<file path="src/rtl/motor_ramp_ctrl.sv">
`default_nettype none
// ============================================================================
//  Module   : motor_ramp_ctrl
//  Purpose  : Command-conditioning stage in front of the PWM motor driver.
//             Accepts signed speed commands over valid/ready, slew-limits
//             the duty cycle, and sequences direction reversals as
//             decelerate -> dead time (enable low) -> flip -> accelerate.
//  Ports    : clk, rst        clock, asynchronous active-high reset
//             estop           emergency stop (only with MOTOR_RAMP_ESTOP_EN)
//             cmd_valid/ready speed command handshake
//             cmd_speed[8:0]  signed speed, sign = direction, |x| = duty
//             duty_cycle[7:0] duty to the PWM driver
//             direction       1 = forward, 0 = reverse
//             enable          driver enable
//             at_target       settled at commanded duty/direction
//             busy            inverse of at_target
//  Options  : define MOTOR_RAMP_ESTOP_EN to add the estop input and logic.
//  Revision : 1.0 - initial release
// ============================================================================
module motor_ramp_ctrl #(
    parameter int STEP_DIV   = 1000,  // clocks per ramp tick (>= 1)
    parameter int STEP       = 4,     // duty change per tick (1..255)
    parameter int DEAD_TICKS = 8      // enable-low ticks before a flip (>= 1)
) (
    input  logic       clk,
    input  logic       rst,
`ifdef MOTOR_RAMP_ESTOP_EN
    input  logic       estop,
`endif
    input  logic       cmd_valid,
    output logic       cmd_ready,
    input  logic [8:0] cmd_speed,
    output logic [7:0] duty_cycle,
    output logic       direction,
    output logic       enable,
    output logic       at_target,
    output logic       busy
);

    // ------------------------------------------------------------------
    // Constants
    // ------------------------------------------------------------------
    localparam int             c_PW    = (STEP_DIV > 1) ? $clog2(STEP_DIV) : 1;
    localparam logic [c_PW-1:0] c_PMAX = c_PW'(STEP_DIV - 1);
    localparam int             c_DW    = $clog2(DEAD_TICKS + 1);
    localparam logic [c_DW-1:0] c_DEAD = c_DW'(DEAD_TICKS);
    localparam logic [c_DW-1:0] c_DONE = c_DW'(1);
    localparam logic [7:0]     c_STEP  = 8'(STEP);

    localparam logic [2:0] c_IDLE    = 3'd0;
    localparam logic [2:0] c_RAMP    = 3'd1;
    localparam logic [2:0] c_HOLD    = 3'd2;
    localparam logic [2:0] c_REVERSE = 3'd3;
    localparam logic [2:0] c_DEADT   = 3'd4;

    // ------------------------------------------------------------------
    // State
    // ------------------------------------------------------------------
    logic [2:0]      r_state;
    logic [7:0]      r_duty;
    logic            r_dir;
    logic [7:0]      r_tgt_mag;
    logic            r_tgt_dir;
    logic [c_PW-1:0] r_presc;
    logic [c_DW-1:0] r_dead_cnt;

    logic [2:0]      w_state_nxt;
    logic [7:0]      w_duty_nxt;
    logic            w_dir_nxt;
    logic [c_DW-1:0] w_dead_nxt;

    logic            w_tick;
    logic            w_accept;
    logic [8:0]      w_cmd_abs;
    logic [7:0]      w_cmd_mag;
    logic            w_dir_mis;
    logic            w_tgt_nz;
    logic [7:0]      w_step_tgt;
    logic [7:0]      w_step_zero;

    // Move cur toward goal by at most STEP; lands exactly on goal when closer.
    function automatic logic [7:0] f_step(input logic [7:0] cur, input logic [7:0] goal);
        logic [7:0] diff;
        if (cur < goal) begin
            diff   = goal - cur;
            f_step = (diff > c_STEP) ? cur + c_STEP : goal;
        end else begin
            diff   = cur - goal;
            f_step = (diff > c_STEP) ? cur - c_STEP : goal;
        end
    endfunction

    // ------------------------------------------------------------------
    // Free-running tick prescaler
    // ------------------------------------------------------------------
    assign w_tick = (r_presc == c_PMAX);

    always_ff @(posedge clk or posedge rst) begin
        if (rst) begin
            r_presc <= '0;
        end else if (w_tick) begin
            r_presc <= '0;
        end else begin
            r_presc <= r_presc + c_PW'(1);
        end
    end

    // ------------------------------------------------------------------
    // Command capture
    // ------------------------------------------------------------------
`ifdef MOTOR_RAMP_ESTOP_EN
    assign cmd_ready = (r_state != c_DEADT) && !estop;
`else
    assign cmd_ready = (r_state != c_DEADT);
`endif
    assign w_accept  = cmd_valid && cmd_ready;

    // -256 has magnitude 256, which saturates to full duty.
    assign w_cmd_abs = cmd_speed[8] ? (~cmd_speed + 9'd1) : cmd_speed;
    assign w_cmd_mag = w_cmd_abs[8] ? 8'hFF : w_cmd_abs[7:0];

    always_ff @(posedge clk or posedge rst) begin
        if (rst) begin
            r_tgt_mag <= 8'd0;
            r_tgt_dir <= 1'b1;
        end else begin
`ifdef MOTOR_RAMP_ESTOP_EN
            if (estop) begin
                r_tgt_mag <= 8'd0;
            end else
`endif
            if (w_accept) begin
                r_tgt_mag <= w_cmd_mag;
                // A zero command carries no sign information; keep the old one.
                if (w_cmd_abs != 9'd0) begin
                    r_tgt_dir <= ~cmd_speed[8];
                end
            end
        end
    end

    // ------------------------------------------------------------------
    // Ramp / reversal state machine
    // ------------------------------------------------------------------
    assign w_dir_mis   = (r_tgt_dir != r_dir);
    assign w_tgt_nz    = (r_tgt_mag != 8'd0);
    assign w_step_tgt  = f_step(r_duty, r_tgt_mag);
    assign w_step_zero = f_step(r_duty, 8'd0);

    always_comb begin
        w_state_nxt = r_state;
        w_duty_nxt  = r_duty;
        w_dir_nxt   = r_dir;
        w_dead_nxt  = r_dead_cnt;

        case (r_state)
            c_IDLE: begin
                w_duty_nxt = 8'd0;
                if (w_tgt_nz) begin
                    if (w_dir_mis) begin
                        w_state_nxt = c_DEADT;
                        w_dead_nxt  = c_DEAD;
                    end else begin
                        w_state_nxt = c_RAMP;
                    end
                end
            end

            c_RAMP: begin
                if (w_dir_mis && w_tgt_nz) begin
                    w_state_nxt = c_REVERSE;
                end else if (w_tick) begin
                    w_duty_nxt = w_step_tgt;
                    if (w_step_tgt == r_tgt_mag) begin
                        w_state_nxt = w_tgt_nz ? c_HOLD : c_IDLE;
                    end
                end
            end

            c_HOLD: begin
                if (w_dir_mis && w_tgt_nz) begin
                    w_state_nxt = c_REVERSE;
                end else if (r_tgt_mag != r_duty) begin
                    w_state_nxt = c_RAMP;
                end
            end

            c_REVERSE: begin
                // A command that cancels the reversal returns to a normal
                // ramp from the current duty without any dead time.
                if (!w_dir_mis || !w_tgt_nz) begin
                    w_state_nxt = c_RAMP;
                end else begin
                    if (w_tick) begin
                        w_duty_nxt = w_step_zero;
                    end
                    if ((w_tick ? w_step_zero : r_duty) == 8'd0) begin
                        w_state_nxt = c_DEADT;
                        w_dead_nxt  = c_DEAD;
                    end
                end
            end

            c_DEADT: begin
                w_duty_nxt = 8'd0;
                if (w_tick) begin
                    if (r_dead_cnt <= c_DONE) begin
                        w_dead_nxt  = '0;
                        w_dir_nxt   = r_tgt_dir;
                        w_state_nxt = w_tgt_nz ? c_RAMP : c_IDLE;
                    end else begin
                        w_dead_nxt = r_dead_cnt - c_DONE;
                    end
                end
            end

            default: begin
                w_state_nxt = c_IDLE;
                w_duty_nxt  = 8'd0;
            end
        endcase

`ifdef MOTOR_RAMP_ESTOP_EN
        // Emergency stop overrides everything but keeps the last direction.
        if (estop) begin
            w_state_nxt = c_IDLE;
            w_duty_nxt  = 8'd0;
            w_dir_nxt   = r_dir;
        end
`endif
    end

    always_ff @(posedge clk or posedge rst) begin
        if (rst) begin
            r_state    <= c_IDLE;
            r_duty     <= 8'd0;
            r_dir      <= 1'b1;
            r_dead_cnt <= '0;
        end else begin
            r_state    <= w_state_nxt;
            r_duty     <= w_duty_nxt;
            r_dir      <= w_dir_nxt;
            r_dead_cnt <= w_dead_nxt;
        end
    end

    // ------------------------------------------------------------------
    // Outputs (decoded from registered state, so glitch-free)
    // ------------------------------------------------------------------
    assign duty_cycle = r_duty;
    assign direction  = r_dir;
    assign enable     = (r_state == c_RAMP) || (r_state == c_HOLD) ||
                        (r_state == c_REVERSE);
    assign at_target  = (r_state == c_IDLE) || (r_state == c_HOLD);
    assign busy       = ~at_target;

endmodule
`default_nettype wire

</file>
<file path="config.mk">
export PLATFORM = asap7
export DESIGN_NAME = motor_ramp_ctrl
export DESIGN_NICKNAME = d
export VERILOG_FILES = /design/src/rtl/motor_ramp_ctrl.sv
export SDC_FILE = /design/constraint.sdc
export NUM_CORES = 1
export LEC_CHECK = 0
export BUFFER_PORTS_ARGS = -buffer_cell BUFx2_ASAP7_75t_R
export CAP_MARGIN = 0
export CORE_MARGIN = 1.2
export CORE_UTILIZATION = 45
export CORNER = WC
export DETAILED_ROUTE_END_ITERATION = 10
export PLACE_DENSITY = 0.63
export REMOVE_ABC_BUFFERS = 1
export SYNTH_ARGS = -nofsm -noshare
export SYNTH_HDL_FRONTEND = slang
export SYNTH_SLANG_ARGS = --single-unit
</file>
<file path="constraint.sdc">
# times in ps, capacitances in fF
create_clock -name clk -period 920 [get_ports clk]
set_clock_uncertainty 15 [all_clocks]
set_input_delay 46 -clock clk [delete_from_list [all_inputs] [get_ports clk]]
set_output_delay 46 -clock clk [all_outputs]
set_load 2 [all_outputs]
</file>
==> results.py, run 1 <==
metrics = {
    "setup_path": {
        "cp_max_fo": 8,
        "cp_slowest_cell": "DFFASRHQNx1",
        "crit_buf_inv": 0,
        "slowest_delay_ps": 145,
        "path_cells": "XNOR2x1 > AND2x2 > AO32x1 > XOR2x2 > OR4x1 > OR4x1 > NAND2x1 > AO32x1 > OA211x2 > AO31x2 > AO32x1 > OR3x1",
        "crit_family": "simple AND/OR/NAND/NOR gates",
        "crit_required_ps": 958,
        "cpMostUsedCell": "AO32x1",
        "startpoint": "r_tgt_mag[3]",
        "startpoint_type": "register",
        "path_class": "register to register",
        "crit-reg2reg-launch": "r_tgt_mag[3]",
        "endpoint_kind": "register",
        "cp.arrival_ps": 828,
    },
    "power": {
        "leakage_uw": 0.5385,
        "p_int_uw": 188.3,
        "power.density_nw_per_um2": 6251,
        "peakVddDrop_v": 0.002651,
        "seqPwrFrac_pct": 19.5,
        "p_switching_uw": 154.7,
        "power_frac_clock_pct": 6.2,
        "p_comb_share_pct": 74.3,
        "sw_frac_of_total_pct": 45.04,
    },
    "logic_synthesis": {
        "synth-async-reset-ratio_pct": 100.0,
        "ys_types": 35,
        "synth_cells": 396,
        "synth.yosys.seq_area_share_pct": 26.54,
        "ys_ff_latch": 35,
        "syn_area_um2": 50.00,
        "synth_warnings": 1,
        "netlist_top_cells_area": "DFFASRHQNx1 27%, XNOR2x2 9.0%, AND2x2 5.9%",
        "synthFlopType": "DFFASRHQNx1",
        "synth_area_leader_cell": "DFFASRHQNx1",
        "syn_avg_cell_area_um2": 0.1263,
        "netlist.area_leader.share_pct": 26.54,
    },
    "global_route": {
        "grt_pass1_wl_um": 1642,
        "grt_max_degree": 36,
        "grt_pass1_vias": 3380,
        "grt_usage_pct": 7.434,
        "grt_overflow": 0,
    },
    "layout": {
        "final_common_cell": "BUFx2",
        "num-nets-final": 458,
        "layout_common_cells": "38 x BUFx2, 35 x DFFASRHQNx1, 35 x TIEHIx1",
        "drive_above_1_share_pct": 38.48,
        "antenna_cells": 0,
        "fin_util_pct": 51.13,
        "area_growth_pct": 9.915,
        "fillers": 565,
        "instances_no_fill": 523,
    },
    "placement": {
        "place_congestion": 0.6152,
        "portBuffers": 24,
        "dp_hpwl_um": 797.7,
        "dpl.cell_count": 509,
    },
    "route": {
        "ant_nets": 0,
        "wl_per_cell_um": 1.922,
        "routed_wl_um": 1005,
        "drc": 0,
        "via_per_inst": 7.201,
        "drtIter0Drc": 74,
        "vias": 3766,
        "drtPass1Iterations": 4,
    },
    "sta": {
        "setup_viol": 0,
        "min_period_over_period_pct": 85.81,
        "slew_headroom_pct": 26.14,
        "worst_hold_slack_ps": -4.648,
        "drv_slew": 0,
        "fin_crit_ps": 789.4,
        "setup_tns_ps": 0,
        "rsz0062_at_grt": "false",
        "worst_pin_slew_ps": 236.4,
        "hold_viol_final": 5,
        "fmax_mhz": 1267,
    },
    "status": {
        "status": "finished, violations left",
        "violations": "negative hold slack",
    },
    "floorplan": {
        "floorplan.initialDensity_pct": 46.51,
        "die_y_um": 12.94,
        "rows": 38,
        "core_area_um2": 107.5,
        "dieArea_um2": 167.4,
        "die_w_um": 12.94,
        "ios": 25,
    },
    "clock_network": {
        "worstSkewPairLatency_ps": 80,
        "clk_pin_slew_ps": 55,
        "cts_setup_buffers": 0,
        "cts-root-buf": "BUFx2",
        "cts_max_path_buffers": 2,
        "clock_sinks": 35,
        "tritoncts": "done",
        "numCtsBuffers": 5,
        "htree_num_levels": 2,
    },
    "job": {
        "maxCapViolCount": 0,
    },
    "hold_path": {
        "worstHoldPathType": "primary input to async pin",
    },
}
## path summary, 6_finish.rpt
kind,slack (ps),end,cells past startpoint
max reg2reg,131,r_state[0],12
min,-5,r_presc[0],2
min in group clk,9,r_tgt_mag[0],4
max in group asynchronous,782,direction,2
max,131,r_state[0],12
min reg2reg,75,r_presc[0],0
## power by group through the flow
stage | sequential, uW | combinational [uW] | clock [uW]
3_5_place_dp | 68.2 | 252 | 0
3_3_place_gp | 68.0 | 254 | 0
4_1_cts | 67.2 | 253 | 21.7
2_1_floorplan | 65.7 | 220 | 0
5_1_grt | 68.9 | 266 | 22.9
6_report | 67.1 | 255 | 21.2
## logic make-up (layout without fill, tap and decap cells)
| family | after synthesis | count (layout) | share of synthesized area [%] |
|---|---|---|---|
| flip-flops | 35 | 35 | 26.54 |
| adder cells (fa/ha/maj) | 4 | 4 | 1.050 |
| AND/OR/NAND/NOR | 140 | 140 | 25.14 |
| AO/OA/AOI/OAI | 116 | 116 | 27.97 |
| buffers and inverters | 63 | 80 | 7.291 |
| XOR/XNOR | 37 | 37 | 11.93 |
| other | 1 | 35 | 0.08749 |
## synthesized netlist by cell type, types with 11 or more instances
library cell	number
AND2x2	34
NOR2x1	17
AO21x1	30
DFFASRHQNx1	35
OR3x1	19
BUFx2	17
OA211x2	11
OA21x2	21
AOI22x1	11
NAND2x1	28
AND3x1	20
XNOR2x2	28
INVx1	35
## area by class of cell
type                            count  area, um^2  area share, %
Sequential cell                    35       13.27          24.14
Inverter                           40       1.837          3.343
Multi-Input combinational cell    297       33.04          60.12
Tap cell                           76       2.216          4.033
Clock inverter                      1     0.08748         0.1592
Tie cell                           35       1.531          2.786
Timing Repair Buffer               32       2.333          4.245
Clock buffer                        7      0.6415          1.167
## metal layers
metal | routed length, um | track usage [%]
M2 | 403 | 18.31
M3 | 490 | 14.73
M4 | 91 | 1.740
M5 | 21 | 1.448
M6 | 0 | 0
M7 | 0 | 0
## sequential cells by signal (all words and copies together), names as in the netlist
name and flops:
r_presc 10, duty_cycle 8, r_tgt_mag 8, r_dead_cnt 4
r_state 3, direction 1, r_tgt_dir 1
## worst register-to-register path: cells and delay by family (launching register included)
family,cells,stage delay [ps]
simple gates,5,255
compound gates,5,241
flops,1,145
xor+xnor,2,109
## stage by stage
step                      worst slack (ps)  power (uW)  cell area (um^2)
after global placement               153.2       321.7             53.79
after floorplan                      158.4       285.7             49.66
after CTS                            134.3       342.2             54.95
final                                130.6       343.5             54.95
after detailed placement             141.8       319.9             53.79
after global routing                 110.5       357.6             54.95
## what timing repair did
item | CTS | global route
endpoints found under the setup margin | 0 | 0
hold endpoints to repair | 6 | 0
hold buffers | 6 | 0
gates resized for setup | 0 | 0
Power figures use the tool's default switching activity.
==> run 2: changes to the inputs <==
CORE_UTILIZATION = 25   (was 45)
PLACE_DENSITY = 0.41   (was 0.63)
RECOVER_POWER = 25   (was not set)
==> results.py, run 2 (synthesis results as in run 1) <==
metrics = {
    "status": {
        "status": "finished clean",
    },
    "placement": {
        "dp_hpwl_um": 932,
        "place_congestion": 0.5434,
        "portBuffers": 24,
    },
    "layout": {
        "drive_above_1_share_pct": 38.94,
        "fillers": 921,
        "antenna_cells": 0,
        "top_register": "r_presc",
        "largest_register_ffs": 10,
        "final_common_cell": "BUFx2",
        "layout_common_cells": "38 x BUFx2, 35 x INVx1, 35 x DFFASRHQNx1, 35 x TIEHIx1, 34 x AND2x2",
        "area_growth_pct": 12.60,
        "num-nets-final": 464,
    },
    "sta": {
        "setup_viol": 0,
        "rsz0062_at_grt": "false",
        "slew_headroom_pct": 33.27,
        "drv_slew": 0,
        "min_period_over_period_pct": 86.74,
        "worst_hold_slack_ps": 11.21,
        "fin_crit_ps": 798.1,
        "hold_viol_final": 0,
        "fmax_mhz": 1253,
        "setup_tns_ps": 0,
        "worst_pin_slew_ps": 213.5,
    },
    "route": {
        "vias": 3757,
        "wl_m2_um": 530,
        "ant_nets": 0,
        "routed_wl_um": 1169,
        "drc": 0,
        "highest_layer": "M5",
        "wl_m4_um": 54,
        "via_per_inst": 6.782,
        "drtPass1Iterations": 3,
        "wl_per_cell_um": 2.110,
        "drtIter0Drc": 80,
        "wl_m3_um": 563,
    },
    "clock_network": {
        "numCtsBuffers": 5,
        "cts_max_path_buffers": 2,
        "cts-root-buf": "BUFx4",
        "clock_sinks": 35,
        "clk_pin_slew_ps": 34,
        "tritoncts": "done",
        "cts_resized": 0,
        "htree_num_levels": 2,
        "worstSkewPairLatency_ps": 81,
    },
    "power": {
        "power.density_nw_per_um2": 6244,
        "leakage_uw": 0.5489,
        "peakVddDrop_v": 0.001402,
    },
    "floorplan": {
        "die_w_um": 16.54,
        "die_y_um": 16.54,
        "dieArea_um2": 273.6,
        "floorplan.initialDensity_pct": 25.76,
        "core_area_um2": 194.1,
        "rows": 51,
        "ios": 25,
    },
    "job": {
        "maxCapViolCount": 0,
    },
    "setup_path": {
        "cp.arrival_ps": 834,
        "crit_required_ps": 956,
        "endpoint_kind": "register",
        "cp_max_fo": 8,
        "startpoint_type": "register",
        "crit-reg2reg-launch": "r_tgt_mag[3]",
        "path_class": "register to register",
        "startpoint": "r_tgt_mag[3]",
    },
    "global_route": {
        "grt_max_degree": 21,
        "grt_overflow": 0,
        "grt_usage_pct": 5.109,
        "grt_pass1_wl_um": 1820,
        "grt_pass1_vias": 3363,
    },
    "hold_path": {
        "holdCritStartpoint": "cmd_speed[0]",
        "worstHoldPathType": "primary input to register",
    },
}
[run 2: cell types whose count changed in the layout (fill, tap and decap cells not counted)]
cell,before,now
BUFx8,0,1
INVx2,6,5
INVx1,34,35
INVx4,1,0
BUFx4,0,5
[run 2: final timing paths]
kind | cells past startpoint | endpoint | slack, ps
max reg2reg | 12 | r_state[0] | 122
min | 4 | r_tgt_mag[0] | 11
min reg2reg | 0 | r_presc[0] | 78
max in group asynchronous | 5 | r_tgt_dir | 631
max | 12 | r_state[0] | 122
min in group asynchronous | 4 | r_presc[4] | 52
[run 2: routing by layer]
| metal | up-vias | GRT usage [%] |
|---|---|---|
| M7 | - | 0 |
| M6 | 0 | 0 |
| M5 | 0 | 1.077 |
| M4 | 20 | 0.9107 |
| M3 | 151 | 10.16 |
| M2 | 2133 | 12.57 |
| M1 | 1453 | - |
[run 2: area by class of cell]
class	instances	area (um^2)	share of cell area, %
multi-input combinational	297	33.04	58.69
timing repair buffer	38	2.770	4.921
inverter	40	1.823	3.238
tap	102	2.974	5.284
tie	35	1.531	2.720
clock buffer	7	0.8894	1.580
sequential	35	13.27	23.57
[run 2: critical path, stage by stage, from the launching register on]
cell and delay [ps]:
DFFASRHQNx1 143, XNOR2x1 67, AND2x2 51, AO32x1 53
XOR2x2 43, OR4x1 60, OR4x1 70, NAND2x1 52
AO32x1 55, OA211x2 43, AO31x2 45, AO32x1 43
OR3x1 26
[run 2: power by group]
| part | internal, uW | total, uW | switching (uW) |
|---|---|---|---|
| Clock | 14.1 | 25.9 | 11.8 |
| Combinational | 136 | 259 | 123 |
| Sequential | 44.8 | 66.3 | 21.4 |
| Total | 194 | 351 | 157 |
[run 2: per-stage QoR]
step                cell area [um^2]  total power (uW)  util [%]  instances  setup WS [ps]
floorplan                      49.66             285.7         -        407          158.4
global placement               54.84             328.4     28.25        539          142.2
detailed placement             54.84             326.0     28.25        539          127.4
CTS                            56.31             353.2     29.01        554          120.1
global route                   56.29             367.4     29.01        554          98.48
finish                         56.29             351.5     29.01        554          121.9
[run 2: repair_timing]
action / 4_1_cts / 5_1_grt
setup buffers: 0 / 0
hold buffers: 8 / 0
endpoints found under the hold margin: 21 / 0
